**src/rtl/cnt_pkg.sv**
```systemverilog
// Shared encodings for the counter family: operating modes and the
// one-shot sequencer states.
package cnt_pkg;

  // Operating mode; the reserved code behaves exactly like wrap.
  typedef enum logic [1:0] {
    MODE_WRAP    = 2'b00,
    MODE_SAT     = 2'b01,
    MODE_ONESHOT = 2'b10,
    MODE_RSVD    = 2'b11
  } mode_t;

  // One-shot sequencer states.
  typedef enum logic [1:0] {
    ST_IDLE = 2'b00,
    ST_RUN  = 2'b01,
    ST_DONE = 2'b10
  } state_t;

endpackage

```
**src/rtl/cnt_updn_mod.sv**
```systemverilog
// Parametrised up/down modulo counter with runtime terminal value,
// parallel load, and wrap / saturate / one-shot behaviour. cout is
// combinational so a chained stage (cout -> en) advances in the same
// cycle that this stage reaches its terminal count.
module cnt_updn_mod
  import cnt_pkg::*;
#(
  parameter int WIDTH = 16
) (
  input  logic             clk,
  input  logic             rst,
  input  logic             en,
  input  logic             up,
  input  logic             load,
  input  logic [WIDTH-1:0] din,
  input  logic [WIDTH-1:0] max,
  input  logic [1:0]       mode,
  input  logic             start,
  output logic [WIDTH-1:0] dout,
  output logic             cout,
  output logic             wrap,
  output logic             done,
  output logic             busy
);

  logic [WIDTH-1:0] cnt_reg, cnt_next;
  logic             wrap_reg, wrap_next;
  state_t           state_reg, state_next;

  mode_t            mode_sel;
  logic             is_oneshot;
  logic             term;
  logic [WIDTH-1:0] step;

  assign mode_sel   = mode_t'(mode);
  assign is_oneshot = (mode_sel == MODE_ONESHOT);

  // Terminal detect, plain +/-1 step and the status outputs. Counting
  // up uses >= so a max lowered below the current count still terminates.
  always_comb begin
    term = up ? (cnt_reg >= max) : (cnt_reg == '0);
    step = up ? (cnt_reg + WIDTH'(1)) : (cnt_reg - WIDTH'(1));
    busy = is_oneshot ? (state_reg == ST_RUN) : 1'b1;
    cout = en & term & busy;
    done = is_oneshot & (state_reg == ST_DONE);
  end

  // Next count, wrap pulse and sequencer state; load beats start beats en.
  always_comb begin
    cnt_next   = cnt_reg;
    wrap_next  = 1'b0;
    state_next = state_reg;
    if (load) begin
      cnt_next = din;
    end else if (is_oneshot && start) begin
      cnt_next   = up ? '0 : max;
      state_next = ST_RUN;
    end else if (en) begin
      case (mode_sel)
        MODE_SAT: begin
          // Above max while counting up: clamp; at terminal: hold.
          if (up && (cnt_reg > max)) begin
            cnt_next = max;
          end else if (!term) begin
            cnt_next = step;
          end
        end
        MODE_ONESHOT: begin
          // Only RUN counts; the terminal step parks the count in DONE.
          if (state_reg == ST_RUN) begin
            if (term) begin
              state_next = ST_DONE;
            end else begin
              cnt_next = step;
            end
          end
        end
        default: begin
          if (term) begin
            cnt_next  = up ? '0 : max;
            wrap_next = 1'b1;
          end else begin
            cnt_next = step;
          end
        end
      endcase
    end
    // Leaving one-shot mode always returns the sequencer to IDLE.
    if (!is_oneshot) begin
      state_next = ST_IDLE;
    end
  end

  // State register with synchronous reset.
  always_ff @(posedge clk) begin
    if (rst) begin
      cnt_reg   <= '0;
      wrap_reg  <= 1'b0;
      state_reg <= ST_IDLE;
    end else begin
      cnt_reg   <= cnt_next;
      wrap_reg  <= wrap_next;
      state_reg <= state_next;
    end
  end

  assign dout = cnt_reg;
  assign wrap = wrap_reg;

endmodule
```
**config.mk**
```make
export PLATFORM = asap7
export DESIGN_NAME = cnt_updn_mod
export DESIGN_NICKNAME = d
export VERILOG_FILES = /design/src/rtl/cnt_pkg.sv /design/src/rtl/cnt_updn_mod.sv
export SDC_FILE = /design/constraint.sdc
export NUM_CORES = 1
export LEC_CHECK = 0
export BUFFER_PORTS_ARGS = -buffer_cell BUFx2_ASAP7_75t_R
export CAP_MARGIN = 20
export CORE_MARGIN = 3
export CORE_UTILIZATION = 40
export CORNER = WC
export CTS_CLUSTER_SIZE = 14
export DETAILED_ROUTE_END_ITERATION = 12
export GPL_ROUTABILITY_DRIVEN = 0
export PLACE_DENSITY = 0.64
export SYNTH_ARGS = -nofsm -noshare
export SYNTH_HDL_FRONTEND = slang
export SYNTH_SLANG_ARGS = --single-unit
```
**constraint.sdc**
```tcl
# times in ps, capacitances in fF
create_clock -name clk -period 760 [get_ports clk]
set_input_delay 152 -clock clk [delete_from_list [all_inputs] [get_ports clk]]
set_output_delay 152 -clock clk [all_outputs]
set_load 5 [all_outputs]
```
**asap7_excerpts/config.mk**
```make
# Some lines of asap7/config.mk
# A value set with ?= is a default, which the design's own settings replace.
export DONT_USE_CELLS          = *x1p*_ASAP7* *xp*_ASAP7*
export DONT_USE_CELLS          += SDF* ICG*
export IO_PLACER_H             ?= M4
export IO_PLACER_V             ?= M5
export PLACE_DENSITY ?= 0.60
export MIN_ROUTING_LAYER       ?= M2
export MIN_CLK_ROUTING_LAYER   ?= M4
export MAX_ROUTING_LAYER       ?= M7
```
**asap7_excerpts/tech.lef**
```lef
# Some lines of asap7/lef/asap7_tech_1x_201209.lef
LAYER M1
  TYPE ROUTING ;
  DIRECTION VERTICAL ;
  PITCH 0.036 ;
  WIDTH 0.018 ;
END M1
LAYER M2
  TYPE ROUTING ;
  DIRECTION HORIZONTAL ;
  WIDTH 0.018 ;
  PITCH 0.045 0.036 ;
END M2
LAYER M3
  TYPE ROUTING ;
  DIRECTION VERTICAL ;
  PITCH 0.036 ;
  WIDTH 0.018 ;
END M3
LAYER M4
  TYPE ROUTING ;
  DIRECTION HORIZONTAL ;
  PITCH 0.048 ;
  WIDTH 0.024 ;
END M4
LAYER M5
  TYPE ROUTING ;
  DIRECTION VERTICAL ;
  PITCH 0.048 ;
  WIDTH 0.024 ;
END M5
LAYER M6
  TYPE ROUTING ;
  DIRECTION HORIZONTAL ;
  PITCH 0.064 ;
  WIDTH 0.032 ;
END M6
LAYER M7
  TYPE ROUTING ;
  DIRECTION VERTICAL ;
  PITCH 0.064 ;
  WIDTH 0.032 ;
  TYPE ROUTING ;
  DIRECTION VERTICAL ;
END M7
# Some lines of asap7/lef/asap7sc7p5t_28_R_1x_220121a.lef
SITE asap7sc7p5t
  CLASS CORE ;
  SIZE 0.054 BY 0.270 ;
END asap7sc7p5t
```
**asap7_excerpts/setRC.tcl**
```tcl
# Some lines of asap7/setRC.tcl
# Resistance in kohm and capacitance in fF, per um of wire. Final timing uses extracted values instead.
set_layer_rc -layer M2 -resistance 4.62311E-02 -capacitance 1.84542E-01
set_layer_rc -layer M3 -resistance 3.63251E-02 -capacitance 1.53955E-01
set_layer_rc -layer M4 -resistance 2.03083E-02 -capacitance 1.89434E-01
set_layer_rc -layer M5 -resistance 1.93005E-02 -capacitance 1.71593E-01
set_layer_rc -layer M6 -resistance 1.18619E-02 -capacitance 1.76146E-01
set_layer_rc -layer M7 -resistance 1.25311E-02 -capacitance 1.47030E-01
set_wire_rc -signal -resistance 3.23151E-02 -capacitance 1.73323E-01
set_wire_rc -clock -resistance 5.13971E-02 -capacitance 1.44549E-01
```
**asap7_excerpts/cells.lib**
```liberty
/* An excerpt, not the whole library; the values are those that the flow read. Cells: for some kinds
   of gate, the type with the most total area after synthesis of the first run. It also covers part
   of the worst setup path after synthesis of the first run. Delay tables are given for some arcs of
   that path. Units and nominal conditions, the same in each file, are given once. Other cells,
   attributes and tables are omitted. */
/* asap7/lib/NLDM/asap7sc7p5t_AO_RVT_SS_nldm_211120.lib.gz */
library (asap7sc7p5t_AO_RVT_SS_nldm_211120) {
  delay_model : table_lookup;
  capacitive_load_unit (1,ff);
  leakage_power_unit : "1pW";
  time_unit : "1ps";
  voltage_unit : "1V";
  nom_temperature : 100;
  nom_voltage : 0.63;
  operating_conditions (PVT_0P63V_100C) {
    process : 1;
    temperature : 100;
    voltage : 0.63;
  }
  cell (AO21x1_ASAP7_75t_R) {
    area : 0.08748;
    leakage_power () {
      value : 1595.57;
    }
    pin (Y) {
      direction : output;
      function : "(A1 * A2) + (B)";
    }
    pin (A1) {
      direction : input;
      capacitance : 0.514506;
      rise_capacitance : 0.514506;
      fall_capacitance : 0.50706;
    }
    pin (A2) {
      direction : input;
      capacitance : 0.528252;
      rise_capacitance : 0.528014;
      fall_capacitance : 0.528252;
    }
    pin (B) {
      direction : input;
      capacitance : 0.529141;
      rise_capacitance : 0.525341;
      fall_capacitance : 0.529141;
    }
  }
}
/* asap7/lib/NLDM/asap7sc7p5t_INVBUF_RVT_SS_nldm_220122.lib.gz */
library (asap7sc7p5t_INVBUF_RVT_SS_nldm_211120) {
  lu_table_template (delay_template_7x7_x1) {
    variable_1 : input_net_transition;
    variable_2 : total_output_net_capacitance;
  }
  cell (BUFx6f_ASAP7_75t_R) {
    area : 0.1458;
    pin (Y) {
      direction : output;
      function : "A";
      timing () {
        related_pin : "A";
        timing_sense : positive_unate;
        timing_type : combinational;
        cell_fall (delay_template_7x7_x1) {
          index_1 ("5, 10, 20, 40, 80, 160, 320");
          index_2 ("2.88, 5.76, 11.52, 23.04, 46.08, 92.16, 184.32");
          values ( \
            "23.4347, 26.8166, 32.4494, 42.4492, 61.4884, 99.0754, 174.014", \
            "25.3251, 28.6431, 34.2268, 44.2316, 63.2571, 100.827, 175.808", \
            "28.8082, 32.1925, 37.8381, 47.8333, 66.8814, 104.484, 179.415", \
            "35.6888, 39.0962, 44.7122, 54.6717, 73.7153, 111.175, 186.126", \
            "45.8207, 49.4843, 55.4354, 65.6246, 84.6795, 122.125, 197.015", \
            "59.1864, 63.2342, 69.599, 80.1976, 99.4632, 136.81, 211.456", \
            "76.2117, 80.7925, 87.8708, 99.0524, 118.571, 156.154, 230.7" \
          );
        }
      }
    }
    pin (A) {
      direction : input;
      capacitance : 1.11924;
      rise_capacitance : 1.11924;
      fall_capacitance : 1.11802;
    }
  }
}
/* asap7/lib/NLDM/asap7sc7p5t_OA_RVT_SS_nldm_211120.lib.gz */
library (asap7sc7p5t_OA_RVT_SS_nldm_211120) {
  cell (OA21x2_ASAP7_75t_R) {
    area : 0.10206;
    leakage_power () {
      value : 2495.68;
    }
    pin (Y) {
      direction : output;
      function : "(A1 * B) + (A2 * B)";
    }
    pin (A1) {
      direction : input;
      capacitance : 0.513005;
      rise_capacitance : 0.508331;
      fall_capacitance : 0.513005;
    }
    pin (A2) {
      direction : input;
      capacitance : 0.542924;
      rise_capacitance : 0.542924;
      fall_capacitance : 0.542145;
    }
    pin (B) {
      direction : input;
      capacitance : 0.531608;
      rise_capacitance : 0.531608;
      fall_capacitance : 0.525547;
    }
  }
}
/* asap7/lib/NLDM/asap7sc7p5t_SEQ_RVT_SS_nldm_220123.lib */
library (asap7sc7p5t_SEQ_RVT_SS_nldm_220123) {
  cell (DFFHQNx1_ASAP7_75t_R) {
    area : 0.2916;
    leakage_power () {
      value : 3148.24;
    }
    pin (QN) {
      direction : output;
      function : "IQN";
    }
    pin (CLK) {
      direction : input;
      capacitance : 0.446638;
      rise_capacitance : 0.446567;
      fall_capacitance : 0.446638;
    }
    pin (D) {
      direction : input;
      capacitance : 0.524726;
      rise_capacitance : 0.524726;
      fall_capacitance : 0.518657;
    }
    ff (IQN,IQNN) {
      clocked_on : "CLK";
      next_state : "!D";
    }
  }
}
/* asap7/lib/NLDM/asap7sc7p5t_SIMPLE_RVT_SS_nldm_211120.lib.gz */
library (asap7sc7p5t_SIMPLE_RVT_SS_nldm_211120) {
  lu_table_template (delay_template_7x7_x1) {
    variable_1 : input_net_transition;
    variable_2 : total_output_net_capacitance;
  }
  cell (AND2x2_ASAP7_75t_R) {
    area : 0.08748;
    pin (Y) {
      direction : output;
      function : "(A * B)";
      timing () {
        related_pin : "B";
        timing_sense : positive_unate;
        timing_type : combinational;
        cell_rise (delay_template_7x7_x1) {
          index_1 ("5, 10, 20, 40, 80, 160, 320");
          index_2 ("1.44, 2.88, 5.76, 11.52, 23.04, 46.08, 92.16");
          values ( \
            "27.9971, 33.6814, 43.6938, 62.556, 99.6417, 173.513, 321.044", \
            "29.6422, 35.3243, 45.3045, 64.2141, 101.282, 175.126, 322.664", \
            "32.8624, 38.5289, 48.544, 67.4141, 104.511, 178.392, 325.949", \
            "39.1545, 44.7979, 54.791, 73.6516, 110.788, 184.788, 332.309", \
            "48.3686, 54.1786, 64.3634, 83.3068, 120.4, 194.307, 341.884", \
            "61.0362, 67.081, 77.093, 96.362, 133.583, 207.427, 354.98", \
            "77.367, 84.0879, 94.6544, 113.627, 150.68, 225.064, 372.528" \
          );
        }
      }
    }
    pin (A) {
      direction : input;
      capacitance : 0.447496;
      rise_capacitance : 0.447496;
      fall_capacitance : 0.437154;
    }
    pin (B) {
      direction : input;
      capacitance : 0.490388;
      rise_capacitance : 0.489888;
      fall_capacitance : 0.490388;
    }
  }
  cell (XNOR2x2_ASAP7_75t_R) {
    area : 0.16038;
    leakage_power () {
      value : 3279.96;
    }
    pin (Y) {
      direction : output;
      function : "(A * B) + (!A * !B)";
    }
    pin (A) {
      direction : input;
      capacitance : 0.902191;
      rise_capacitance : 0.901377;
      fall_capacitance : 0.902191;
    }
    pin (B) {
      direction : input;
      capacitance : 0.858791;
      rise_capacitance : 0.858791;
      fall_capacitance : 0.773648;
    }
  }
}
```
* Yosys cells after proc, flatten, opt, wreduce, memory -nomap -nowiden *
Cells that the tools add are included.

storage, ports and cells
  register bits after elaboration = 19
  output and inout port bits = 20
  input bits = 40
  word-level logic and storage cells = 46

cells by class
  add/sub/neg operators = 2
  reductions and logical operators = 11
  $lt $le $gt $ge = 2
  muxes and demuxes = 17
  equal/unequal tests = 5
  bitwise logic cells = 6

operators with widths
  kind                                                                     number
  16-bit 2-to-1 mux                                                        9
  16-bit case mux with 2 select lines                                      1
  16-bit by 1-bit adder with 16-bit output, second input constant          1
  16-bit >= comparator                                                     1
  16-bit greater-than comparator                                           1
  16-bit logical NOT                                                       1
  16-bit by 1-bit subtractor with 16-bit output, second input constant     1
  2-bit 2-to-1 mux                                                         4
  2-bit nonzero test                                                       3
  6-bit OR reduction                                                       1
  2-bit by 1-bit equality test with 1-bit output, second input constant    2
  2-bit equality test, second input constant                               2
  4-bit by 2-bit inequality test with 1-bit output, second input constant  1
  4-bit AND reduction                                                      1
  1-bit bitwise AND                                                        3
  1-bit 2-to-1 mux                                                         3
  1-bit NOT                                                                3
  3-bit nonzero test                                                       1
  1-bit logical AND                                                        2
  2-bit AND reduction                                                      1
  2-bit OR reduction                                                       1

* Logic depth before layout (Yosys ltp) *
Gate-level depths: netlist of the first run.

  word-level depth = 8
  gate-level depth with buffers = 11
  gate-level depth less buffers = 9

* Least setup slack after synthesis of the first run *
No wires, ideal clock.

  kind = input -> output
  from = in max[15]
  to = out cout
  required time = 608.0 ps
  path buffers = 2
  path slack = 73.2 ps
  arrival = 534.8 ps
  stages = 8
  path through = XNOR2x1 > OR5x1 > OR4x1 > AO21x1 > BUFx6f > NAND3x1 > BUFx3 > AND2x2

between the ends
  word-level cells in the longest chain between the ends = 4

RTL lines
  item                             line                source
  start: declaration               cnt_updn_mod.sv:16  input logic [WIDTH-1:0] max,
  16-bit >= comparator             cnt_updn_mod.sv:41  term = up ? (cnt_reg >= max) : (cnt_reg == '0);
  1-bit 2-to-1 mux                 cnt_updn_mod.sv:41
  1-bit bitwise AND (2 in series)  cnt_updn_mod.sv:44  cout = en & term & busy;
  end: declaration                 cnt_updn_mod.sv:20  output logic cout,

Every way passes these cells.

* Worst setup path in the final report of the first run *
  from = reg cnt_reg[14] (netlist: dout[14])
  to = out cout

between the ends
  word-level cells in the longest chain between the ends = 4
  elaborated cells on any way between the ends = 5
  classes of those cells = order compare (1); mux (1); bitwise (2); reduce/logical (1)

RTL lines
  item                                                        line                 source
  start: declaration                                          cnt_updn_mod.sv:26   logic [WIDTH-1:0] cnt_reg, cnt_next;
  start signal: assignment                                    cnt_updn_mod.sv:101  cnt_reg <= cnt_next;
  16-bit >= comparator or 16-bit logical NOT (tied branches)  cnt_updn_mod.sv:41
  1-bit 2-to-1 mux *                                          cnt_updn_mod.sv:41
  1-bit bitwise AND * (2 in series)                           cnt_updn_mod.sv:44

Every way passes the cells marked *; elsewhere a longest branch is shown, timed or not.

* Cells and area after synthesis of the first run, for the excerpt's cell types *
instances and area
  cell type                      number  total area (um2)
  DFFHQNx1                       19      5.540
  OA21x2                         35      3.572
  XNOR2x2                        22      3.528
  AO21x1                         38      3.324
  AND2x2                         34      2.974
  BUFx6f                         2       0.292
  types not in the excerpt (33)  272     28.198
  total                          422     47.429

* Cell delays on the worst setup path before layout of the first run *
No wires, ideal clock.

start of the path
  kind = input -> output
  input arrival = 152.0 ps

arcs
  cell type  pins    edge in and out  input transition (ps)  fanout  load (fF)  arc delay (ps)  arrival at the output (ps)
  XNOR2x1    B -> Y  fall -> fall     0.0                    2       1.00       25.3            177.3
  OR5x1      E -> Y  fall -> fall     26.6                   3       2.23       88.0            265.2
  OR4x1      C -> Y  fall -> fall     42.3                   3       1.79       71.3            336.6
  AO21x1     B -> Y  fall -> fall     33.5                   1       1.12       40.6            377.2
  BUFx6f     A -> Y  fall -> fall     19.3                   7       5.17       31.3            408.5
  NAND3x1    B -> Y  fall -> rise     16.1                   3       2.06       30.4            438.9
  BUFx3      A -> Y  rise -> rise     51.1                   10      5.36       46.1            485.0
  AND2x2     B -> Y  rise -> rise     32.3                   1       5.00       49.8            534.8

end of the path
  arrival = 534.8 ps
  required time = 608.0 ps
  path slack = 73.2 ps

==> impl_metrics.prom, run 1 <==
# TYPE chip_impl_metric gauge
chip_impl_info{name="run_status",value="finished clean"} 1
chip_impl_info{name="timing.critical_path.slowest_stage_cell",value="DFFHQNx1"} 1
chip_impl_metric{name="critPathArrivalTime",unit="ps"} 576
chip_impl_metric{name="critical_path.max_fanout",unit=""} 7
chip_impl_metric{name="ff2ff_path_depth",unit=""} 9
chip_impl_metric{name="synthesis.yosys.warnings",unit=""} 1
chip_impl_metric{name="die_width",unit="um"} 16.9
chip_impl_metric{name="maxcap_violations",unit=""} 0
chip_impl_metric{name="number_of_buffer_and_inverter_stages_on_the_critical_path",unit=""} 1
chip_impl_metric{name="detailed_place_hpwl",unit="um"} 1200
chip_impl_metric{name="cts_buffer_depth",unit=""} 2
chip_impl_metric{name="globalRoute.totalOverflow",unit=""} 0
chip_impl_metric{name="routedWlPerCell",unit="um"} 2.81
chip_impl_info{name="unrepaired_setup_endpoints_after_global_routing",value="false"} 1
chip_impl_metric{name="syn_area",unit="um^2"} 47.4
chip_impl_metric{name="groute.layer.m2.usage",unit="%"} 14.3
chip_impl_metric{name="worst_hold_check_slack",unit="ps"} 104
chip_impl_info{name="worst_hold_path_type",value="primary input to register"} 1
chip_impl_metric{name="antennaDiodeCount",unit=""} 0
chip_impl_info{name="startpoint_of_the_tightest_hold_check_path",value="rst"} 1
chip_impl_metric{name="worst_slew_pin_slew",unit="ps"} 194
chip_impl_metric{name="syn_nets",unit=""} 463
chip_impl_metric{name="detail_route.wirelength.m2",unit="um"} 542
chip_impl_metric{name="timing.final.crit_period",unit="ps"} 728
chip_impl_metric{name="m4_length",unit="um"} 221
chip_impl_metric{name="ys_async_sr_fraction",unit="%"} 0
chip_impl_info{name="crit-reg2reg-capture",value="dout[14]"} 1
chip_impl_metric{name="drt_iter0_drc",unit=""} 133
chip_impl_metric{name="vdd.ir_drop.worst",unit="uV"} 1080
chip_impl_info{name="library_cell_used_as_clock_root_buffer",value="BUFx4"} 1
chip_impl_metric{name="ys_types",unit=""} 39
chip_impl_info{name="critPathCaptureType",value="primary output"} 1
chip_impl_metric{name="grt_max_degree",unit=""} 30
chip_impl_metric{name="wl_m3",unit="um"} 701
chip_impl_metric{name="totalWireLength",unit="um"} 1530
chip_impl_metric{name="finalMaxSlewViolations",unit=""} 0
chip_impl_metric{name="drive_gt1_share",unit="%"} 47.3
chip_impl_metric{name="avgSynthCellArea",unit="um^2"} 0.112
chip_impl_metric{name="grtUsagem4",unit="%"} 2.31
chip_impl_metric{name="drt-vias-per-instance",unit=""} 8.26
chip_impl_metric{name="finish.net_count",unit=""} 509
chip_impl_metric{name="core_area",unit="um^2"} 114
chip_impl_metric{name="setup_violations",unit=""} 0
chip_impl_info{name="worst_r2r_startpoint",value="dout[0]"} 1
chip_impl_metric{name="synthCells",unit=""} 422
chip_impl_metric{name="area.growth.synth_to_final",unit="%"} 11.4
chip_impl_metric{name="boundaryPins",unit=""} 60
chip_impl_metric{name="timing.slew.headroom",unit="%"} 39.3
chip_impl_info{name="synth_ff_type",value="DFFHQNx1"} 1
chip_impl_metric{name="cts_max_level",unit=""} 1
chip_impl_metric{name="cts-resized-gates",unit=""} 0
chip_impl_metric{name="die_height",unit="um"} 16.9
chip_impl_metric{name="design.die.area",unit="um^2"} 285
chip_impl_metric{name="cts_hold_repair.buffers",unit=""} 0
chip_impl_metric{name="track_usage",unit="%"} 6.22
chip_impl_metric{name="clock_skew",unit="ps"} 3.81
chip_impl_metric{name="final_design_area_no_fill",unit="um^2"} 52.8
chip_impl_metric{name="route.antenna.remaining_nets",unit=""} 0
chip_impl_metric{name="cts.sink_count",unit=""} 19
chip_impl_info{name="critPathLaunchType",value="register"} 1
chip_impl_metric{name="post_dp_cell_area",unit="um^2"} 52.5
chip_impl_metric{name="post-cts-setup-buffers",unit=""} 0
chip_impl_metric{name="synth-seq-cells",unit=""} 19
chip_impl_info{name="mostFrequentLayoutCell",value="BUFx2"} 1
chip_impl_metric{name="p_leak",unit="nW"} 592
chip_impl_metric{name="first_pass_iters",unit=""} 4
chip_impl_metric{name="gr-usage-m3",unit="%"} 11.8
chip_impl_info{name="hold_end",value="dout[5]"} 1
chip_impl_metric{name="clk_latency",unit="ps"} 78
chip_impl_metric{name="hold_viol_final",unit=""} 0
chip_impl_info{name="critical-path-top-delay-family",value="simple AND/OR/NAND/NOR gates"} 1
chip_impl_metric{name="num_vias",unit=""} 4499
chip_impl_metric{name="max_stage_delay",unit="ps"} 127
chip_impl_metric{name="largest_reg_flops",unit=""} 16
chip_impl_metric{name="design_power_total",unit="mW"} 0.121
chip_impl_metric{name="tritoncts_buffer_count",unit=""} 3
chip_impl_metric{name="min_delay_path_depth",unit=""} 2
chip_impl_metric{name="fmax",unit="MHz"} 1370
chip_impl_info{name="layout_common_cells",value="81 x BUFx2, 39 x INVx1, 38 x AO21x1, 35 x OA21x2, 34 x AND2x2"} 1
chip_impl_metric{name="drc",unit=""} 0
chip_impl_info{name="path_cells",value="XNOR2x1 -> OR5x1 -> OR4x1 -> AO21x1 -> NAND3x1 -> AND2x2 -> BUFx2"} 1
chip_impl_metric{name="share_of_the_clock_period_used_by_the_worst_path",unit="%"} 95.9
chip_impl_info{name="top_usage_layer",value="M2"} 1
chip_impl_metric{name="clkSlewWorstSetupHoldPaths",unit="ps"} 38
chip_impl_metric{name="power_density",unit="nW/um^2"} 2300
chip_impl_metric{name="place.port_buffers",unit=""} 59
chip_impl_metric{name="initial_core_util",unit="%"} 41.5
chip_impl_metric{name="fin_tns_setup",unit="ps"} 0
chip_impl_metric{name="yosysSeqAreaShare",unit="%"} 11.7
chip_impl_metric{name="reg2reg_slack",unit="ps"} 77
chip_impl_metric{name="core.rowCount",unit=""} 39
chip_impl_metric{name="critical_path_required",unit="ps"} 608
chip_impl_info{name="setup.worst_path.class",value="register to primary output"} 1
chip_impl_metric{name="grt_pass1_wl",unit="um"} 2250
chip_impl_metric{name="first_global_vias",unit=""} 3876
chip_impl_info{name="cts_tree",value="done"} 1
==> cell families after synthesis <==
group	Yosys count	synth area share, %
and+or+nand+nor	147	29.3
AOI/OAI and AO/OA	145	37.7
buffers and inverters	78	10.1
xor gates and xnor gates	29	9.90
DFF	19	11.7
adders and majority gates	4	1.26
==> layout make-up <==
type	count	area, um^2
clock buffers	4	0.379
inverters	39	1.71
multi-input cells	325	37.1
well taps	78	2.27
fillers	631	61.5
repair buffers	80	5.83
flip-flops and latches	19	5.54
==> power breakdown <==
group	internal [mW]	switching [mW]	total, mW	leakage (nW)
clock network	0.00660	0.00883	0.0154	5.89
registers	0.0263	0.00418	0.0305	52.8
logic	0.0371	0.0378	0.0754	534
total	0.0700	0.0508	0.121	592
==> routing by layer <==
metal	part of all wire, %	up-vias
M7	0	-
M6	0	0
M5	4.3	2
M4	14	38
M3	46	388
M2	35	2444
M1	-	1627
==> synthesized netlist by cell type, types with 8 or more instances <==
| library cell | count | area share, % |
|---|---|---|
| AND2x2 | 34 | 6.3 |
| AOI21x1 | 9 | 2.2 |
| XNOR2x2 | 22 | 7.4 |
| NAND2x1 | 13 | 2.4 |
| DFFHQNx1 | 19 | 12 |
| OA21x2 | 35 | 7.5 |
| OR2x2 | 8 | 1.5 |
| OAI21x1 | 8 | 2.0 |
| AO21x1 | 38 | 7.0 |
| AND4x1 | 14 | 3.0 |
| OA211x2 | 12 | 3.0 |
| OR4x1 | 15 | 3.2 |
| AND3x1 | 21 | 3.9 |
| BUFx2 | 31 | 4.8 |
| OR3x1 | 19 | 3.5 |
| INVx1 | 39 | 3.6 |
==> worst max-delay path by stage <==
stage / endpoint / startpoint / cells after the start
floorplan: cout / max[15] / 8
global placement: dout[14] / up / 10
detailed placement: dout[1] / max[15] / 10
CTS: cout / dout[14] / 7
global route: cout / dout[0] / 7
finish: cout / dout[14] / 7
==> worst reg2reg max path, stage by stage, from the launching register on <==
cell	delay (ps)
DFFHQNx1	139
FAx1	85
INVx1	36
OR4x1	63
OR5x1	82
OR5x1	86
OA21x2	35
OR5x1	70
AND5x1	38
OA211x2	47
==> metrics by stage <==
step,cells,setup slack (ps),utilization (%)
final,545,31.5,46.2
after global routing,545,21.4,46.2
after CTS,545,32.4,46.2
after detailed placement,541,55.4,45.9
after global placement,541,60.9,45.9
after floorplan,422,73.2,-
Power figures use the tool's default switching activity.
==> inputs of run 2 (changes only) <==
- PLACE_DENSITY: 0.64 -> unset
==> impl_metrics.prom, run 2 (synthesis gave the netlist of run 1 again) <==
# TYPE chip_impl_metric gauge
chip_impl_info{name="unrepaired_setup_endpoints_after_global_routing",value="false"} 1
chip_impl_metric{name="multi_input_logic_area",unit="um^2"} 37.1
chip_impl_metric{name="route.antenna.remaining_nets",unit=""} 0
chip_impl_metric{name="post-cts-setup-buffers",unit=""} 0
chip_impl_info{name="startpoint_of_the_tightest_hold_check_path",value="rst"} 1
chip_impl_metric{name="total_switching_power",unit="mW"} 0.0511
chip_impl_metric{name="setup_violations",unit=""} 0
chip_impl_metric{name="finalMaxSlewViolations",unit=""} 0
chip_impl_metric{name="critPathArrivalTime",unit="ps"} 585
chip_impl_metric{name="drt_iter0_drc",unit=""} 102
chip_impl_metric{name="area.growth.synth_to_final",unit="%"} 12.0
chip_impl_metric{name="min_delay_path_depth",unit=""} 2
chip_impl_info{name="critPathLaunchType",value="register"} 1
chip_impl_metric{name="routedWlPerCell",unit="um"} 2.81
chip_impl_metric{name="power_density",unit="nW/um^2"} 2360
chip_impl_metric{name="cts_buffer_depth",unit=""} 2
chip_impl_metric{name="worst_slew_pin_slew",unit="ps"} 196
chip_impl_metric{name="maxcap_violations",unit=""} 0
chip_impl_metric{name="ff2ff_path_depth",unit=""} 9
chip_impl_metric{name="share_seq_of_total_power",unit="%"} 23.9
chip_impl_metric{name="fmax",unit="MHz"} 1360
chip_impl_metric{name="drt-vias-per-instance",unit=""} 8.11
chip_impl_metric{name="drc",unit=""} 0
chip_impl_info{name="crit-reg2reg-capture",value="dout[1]"} 1
chip_impl_metric{name="vdd.ir_drop.worst",unit="uV"} 1410
chip_impl_metric{name="reg2reg_slack",unit="ps"} 104
chip_impl_metric{name="final_cell_count_no_fill",unit=""} 547
chip_impl_metric{name="fillerInstances",unit=""} 638
chip_impl_info{name="setup.worst_path.start",value="dout[14]"} 1
chip_impl_metric{name="boundaryPins",unit=""} 60
chip_impl_metric{name="clkSlewWorstSetupHoldPaths",unit="ps"} 41
chip_impl_metric{name="detail_route.wirelength.m2",unit="um"} 577
chip_impl_metric{name="dpl_worst_slack",unit="ps"} 57.0
chip_impl_metric{name="finish.net_count",unit=""} 511
chip_impl_metric{name="hold_viol_final",unit=""} 0
chip_impl_metric{name="p_int",unit="mW"} 0.0734
chip_impl_info{name="setup.worst_path.class",value="register to primary output"} 1
chip_impl_metric{name="cts_max_level",unit=""} 1
chip_impl_metric{name="tritoncts_buffer_count",unit=""} 3
chip_impl_metric{name="switching_share",unit="%"} 40.9
chip_impl_metric{name="initial_core_util",unit="%"} 41.5
chip_impl_metric{name="largest_reg_flops",unit=""} 16
chip_impl_metric{name="register_area",unit="um^2"} 5.54
chip_impl_metric{name="drive_gt1_share",unit="%"} 47.5
chip_impl_metric{name="share_of_the_clock_period_used_by_the_worst_path",unit="%"} 96.9
chip_impl_metric{name="cts_hold_repair.buffers",unit=""} 0
chip_impl_info{name="worst_r2r_startpoint",value="dout[14]"} 1
chip_impl_metric{name="die_width",unit="um"} 16.9
chip_impl_metric{name="place.port_buffers",unit=""} 59
chip_impl_metric{name="first_global_vias",unit=""} 3819
chip_impl_metric{name="fin_tns_setup",unit="ps"} 0
chip_impl_metric{name="wl_m3",unit="um"} 722
chip_impl_info{name="library_cell_used_as_clock_root_buffer",value="BUFx4"} 1
chip_impl_metric{name="layout_setup_ws",unit="ps"} 23.4
chip_impl_info{name="worst_hold_path_type",value="primary input to register"} 1
chip_impl_metric{name="core.rowCount",unit=""} 39
chip_impl_metric{name="totalWireLength",unit="um"} 1540
chip_impl_metric{name="timing.final.crit_period",unit="ps"} 737
chip_impl_info{name="critPathCaptureType",value="primary output"} 1
chip_impl_metric{name="worst_hold_check_slack",unit="ps"} 104
chip_impl_metric{name="finalCoreUtilization",unit="%"} 46.5
chip_impl_metric{name="p_leak",unit="nW"} 598
chip_impl_metric{name="first_pass_iters",unit=""} 4
chip_impl_metric{name="track_usage",unit="%"} 6.23
chip_impl_metric{name="cts.sink_count",unit=""} 19
chip_impl_metric{name="critical_path.max_fanout",unit=""} 7
chip_impl_metric{name="num_vias",unit=""} 4435
chip_impl_metric{name="timing.slew.headroom",unit="%"} 38.7
chip_impl_metric{name="die_height",unit="um"} 16.9
chip_impl_metric{name="globalRoute.totalOverflow",unit=""} 0
chip_impl_metric{name="clock_skew",unit="ps"} 5.08
chip_impl_metric{name="clk_latency",unit="ps"} 80
chip_impl_metric{name="m4_length",unit="um"} 186
chip_impl_metric{name="power.combinational.fraction",unit="%"} 61.0
chip_impl_info{name="cts_tree",value="done"} 1
chip_impl_metric{name="clockPowerShare",unit="%"} 15.1
chip_impl_metric{name="design.die.area",unit="um^2"} 285
chip_impl_metric{name="cts-resized-gates",unit=""} 0
chip_impl_metric{name="detailed_place_hpwl",unit="um"} 1220
chip_impl_metric{name="core_area",unit="um^2"} 114
chip_impl_metric{name="grt_pass1_wl",unit="um"} 2240
chip_impl_info{name="run_status",value="finished clean"} 1
chip_impl_info{name="layout_common_cells",value="81 x BUFx2, 39 x INVx1, 38 x AO21x1, 35 x OA21x2, 34 x AND2x2"} 1
chip_impl_metric{name="critical_path_required",unit="ps"} 608
chip_impl_info{name="hold_end",value="dout[5]"} 1
chip_impl_metric{name="antennaDiodeCount",unit=""} 0
chip_impl_metric{name="grt_max_degree",unit=""} 30
chip_impl_info{name="mostFrequentLayoutCell",value="BUFx2"} 1
chip_impl_metric{name="dpl.cell_count",unit=""} 543
[run 2: changes by cell type in the layout (fill, tap and decap cells not counted)]
cell and change:
BUFx3 +1, BUFx10 +1
[run 2: power groups by stage]
stage	registers [mW]	clock network, mW	logic [mW]
final	0.0300	0.0189	0.0763
after CTS	0.0299	0.0190	0.0759
after global routing	0.0301	0.0196	0.0791
after detailed placement	0.0309	0	0.0756
after global placement	0.0308	0	0.0755
after floorplan	0.0289	0	0.0640
[run 2: worst max-delay path, cell delays in order (launching register included)]
cell and delay [ps]:
DFFHQNx1 128, XNOR2x1 52, OR5x1 94, OR4x1 76, AO21x1 46, NAND3x1 30
AND2x2 37, BUFx2 42
[run 2: per-stage QoR]
| step | area [um^2] | total power [mW] |
|---|---|---|
| after global placement | 52.6 | 0.106 |
| after floorplan | 47.4 | 0.0929 |
| after CTS | 53.1 | 0.125 |
| final | 53.1 | 0.125 |
| after global routing | 53.1 | 0.129 |
| after detailed placement | 52.6 | 0.106 |
[run 2: how the worst max path moves through the flow]
stage               cells past startpoint       to  slack, ps
floorplan                               8     cout         73
global placement                       10  dout[1]         63
detailed placement                     10  dout[1]         57
CTS                                     7     cout         27
global route                            8     cout          6
finish                                  7     cout         23
[run 2: final cells by class]
class,instances,area share (%)
repair buffers,82,11.3
well taps,78,4.28
inverters,39,3.21
multi-input cells,325,69.8
flip-flops and latches,19,10.4
clock buffers,4,0.960
[run 2: per-layer routing]
metal | up-vias | track usage [%]
M7 | - | 0
M6 | 0 | 0
M4 | 38 | 2.38
M5 | 2 | 1.46
M3 | 329 | 12.3
M1 | 1632 | -
M2 | 2434 | 14.0
==> inputs of run 3 (changes only) <==
--- a/constraint.sdc
+++ b/constraint.sdc
@@ -4,2 +4,2 @@
 set_output_delay 152 -clock clk [all_outputs]
-set_load 5 [all_outputs]
+set_load 10 [all_outputs]
==> impl_metrics.prom, run 3 (synthesis gave the netlist of run 1 again) <==
# TYPE chip_impl_metric gauge
chip_impl_metric{name="finalMaxSlewViolations",unit=""} 0
chip_impl_metric{name="cts_buffer_depth",unit=""} 2
chip_impl_info{name="run_status",value="finished clean"} 1
chip_impl_metric{name="max_stage_delay",unit="ps"} 126
chip_impl_metric{name="total_switching_power",unit="mW"} 0.0549
chip_impl_metric{name="cts_hold_repair.buffers",unit=""} 0
chip_impl_info{name="library_cell_used_as_clock_root_buffer",value="BUFx4"} 1
chip_impl_metric{name="routedWlPerCell",unit="um"} 2.75
chip_impl_metric{name="cts-resized-gates",unit=""} 0
chip_impl_metric{name="fin_tns_setup",unit="ps"} 0
chip_impl_metric{name="p_leak",unit="nW"} 599
chip_impl_metric{name="antennaDiodeCount",unit=""} 0
chip_impl_info{name="worst_hold_path_type",value="primary input to register"} 1
chip_impl_metric{name="first_global_vias",unit=""} 3895
chip_impl_info{name="unrepaired_setup_endpoints_after_global_routing",value="false"} 1
chip_impl_metric{name="clockPowerShare",unit="%"} 14.3
chip_impl_metric{name="design_power_total",unit="mW"} 0.129
chip_impl_metric{name="critical_path.max_fanout",unit=""} 7
chip_impl_metric{name="finish.net_count",unit=""} 512
chip_impl_metric{name="die_width",unit="um"} 16.9
chip_impl_metric{name="die_height",unit="um"} 16.9
chip_impl_metric{name="drt_iter0_drc",unit=""} 90
chip_impl_metric{name="drive_gt1_share",unit="%"} 47.7
chip_impl_metric{name="clock_skew",unit="ps"} 3.94
chip_impl_metric{name="grt_max_degree",unit=""} 30
chip_impl_metric{name="p_int",unit="mW"} 0.0736
chip_impl_metric{name="fmax",unit="MHz"} 1330
chip_impl_metric{name="vdd.ir_drop.worst",unit="uV"} 1130
chip_impl_metric{name="area.growth.synth_to_final",unit="%"} 12.2
chip_impl_metric{name="clk_latency",unit="ps"} 77
chip_impl_metric{name="design.die.area",unit="um^2"} 285
chip_impl_metric{name="core_area",unit="um^2"} 114
chip_impl_metric{name="setup_violations",unit=""} 0
chip_impl_metric{name="boundaryPins",unit=""} 60
chip_impl_metric{name="share_seq_of_total_power",unit="%"} 23.1
chip_impl_info{name="critPathLaunchType",value="register"} 1
chip_impl_metric{name="critPathArrivalTime",unit="ps"} 598
chip_impl_metric{name="maxcap_violations",unit=""} 0
chip_impl_metric{name="cts.sink_count",unit=""} 19
chip_impl_info{name="critPathCaptureType",value="primary output"} 1
chip_impl_info{name="cts_tree",value="done"} 1
chip_impl_metric{name="core.rowCount",unit=""} 39
chip_impl_metric{name="finalCoreUtilization",unit="%"} 46.5
chip_impl_metric{name="route.antenna.remaining_nets",unit=""} 0
chip_impl_metric{name="power_density",unit="nW/um^2"} 2430
chip_impl_info{name="mostFrequentLayoutCell",value="BUFx2"} 1
chip_impl_metric{name="hold_viol_final",unit=""} 0
chip_impl_metric{name="first_pass_iters",unit=""} 4
chip_impl_metric{name="largest_reg_flops",unit=""} 16
chip_impl_metric{name="timing.final.crit_period",unit="ps"} 750
chip_impl_metric{name="num_vias",unit=""} 4379
chip_impl_metric{name="share_of_the_clock_period_used_by_the_worst_path",unit="%"} 98.6
chip_impl_metric{name="detailed_place_hpwl",unit="um"} 1190
chip_impl_info{name="setup.worst_path.class",value="register to primary output"} 1
chip_impl_metric{name="place.port_buffers",unit=""} 59
chip_impl_info{name="layout_common_cells",value="82 x BUFx2, 39 x INVx1, 38 x AO21x1, 35 x OA21x2, 34 x AND2x2"} 1
chip_impl_metric{name="initial_core_util",unit="%"} 41.5
chip_impl_metric{name="post-cts-setup-buffers",unit=""} 0
chip_impl_metric{name="track_usage",unit="%"} 6.15
chip_impl_info{name="timing.critical_path.slowest_stage_cell",value="DFFHQNx1"} 1
chip_impl_metric{name="power.combinational.fraction",unit="%"} 62.6
chip_impl_metric{name="timing.slew.headroom",unit="%"} 39.5
chip_impl_metric{name="grt_pass1_wl",unit="um"} 2240
chip_impl_metric{name="cts_max_level",unit=""} 1
chip_impl_metric{name="switching_share",unit="%"} 42.5
chip_impl_metric{name="drt-vias-per-instance",unit=""} 7.99
chip_impl_metric{name="globalRoute.totalOverflow",unit=""} 0
chip_impl_metric{name="critical_path_required",unit="ps"} 608
chip_impl_metric{name="worst_slew_pin_slew",unit="ps"} 193
chip_impl_metric{name="tritoncts_buffer_count",unit=""} 3
chip_impl_metric{name="totalWireLength",unit="um"} 1510
chip_impl_metric{name="drc",unit=""} 0
chip_impl_info{name="path_cells",value="XNOR2x1 -> OR5x1 -> OR4x1 -> AO21x1 -> NAND3x1 -> AND2x2 -> BUFx2"} 1
chip_impl_metric{name="clkSlewWorstSetupHoldPaths",unit="ps"} 38
run 3: cell types whose count changed in the layout (fill, tap and decap cells not counted), sizes merged:
cell	delta
BUF	+1
run 3: layout make-up:
cell class              instances  area, um^2
inverters                      39        1.71
flip-flops and latches         19        5.54
clock buffers                   4       0.510
repair buffers                 83        6.07
fillers                       641        61.1
multi-input cells             325        37.1
well taps                      78        2.27
run 3: critical path, delay by kind of cell, from the launching register on:
family	cells	cell delay, ps
AO/OA/AOI/OAI	1	46
buffers and inverters	1	57
flip-flops	1	126
XOR/XNOR	1	51
AND/OR/NAND/NOR	4	238
run 3: power groups by stage:
stage	Clock, mW	Combinational, mW	Sequential, mW
after global placement	0	0.0800	0.0307
final	0.0185	0.0808	0.0298
after floorplan	0	0.0686	0.0289
after global routing	0.0195	0.0839	0.0301
after CTS	0.0186	0.0804	0.0298
after detailed placement	0	0.0802	0.0308
run 3: path summary, 6_finish.rpt:
check / from / to / slack, ps / cells past startpoint
min reg2reg: state_reg[0] / state_reg[0] / 112 / 2
min: rst / dout[6] / 106 / 2
max reg2reg: dout[0] / dout[14] / 98 / 9
max: dout[14] / cout / 10 / 7
run 3: through the flow:
stage	hold slack [ps]	area, um^2	instances	worst slack [ps]
after floorplan	104	47.4	422	56.7
after global placement	111	52.7	544	51.0
after detailed placement	112	52.7	544	44.9
after CTS	107	53.2	548	12.2
after global routing	104	53.2	548	0.212
final	106	53.2	548	10.3
run 3: routing by layer:
metal	part of all wire [%]	global-route usage [%]	wire length (um)
M7	0	0	0
M6	0	0	0
M5	3.0	1.11	46
M4	11	2.33	167
M3	47	12.2	708
M2	39	14.0	588
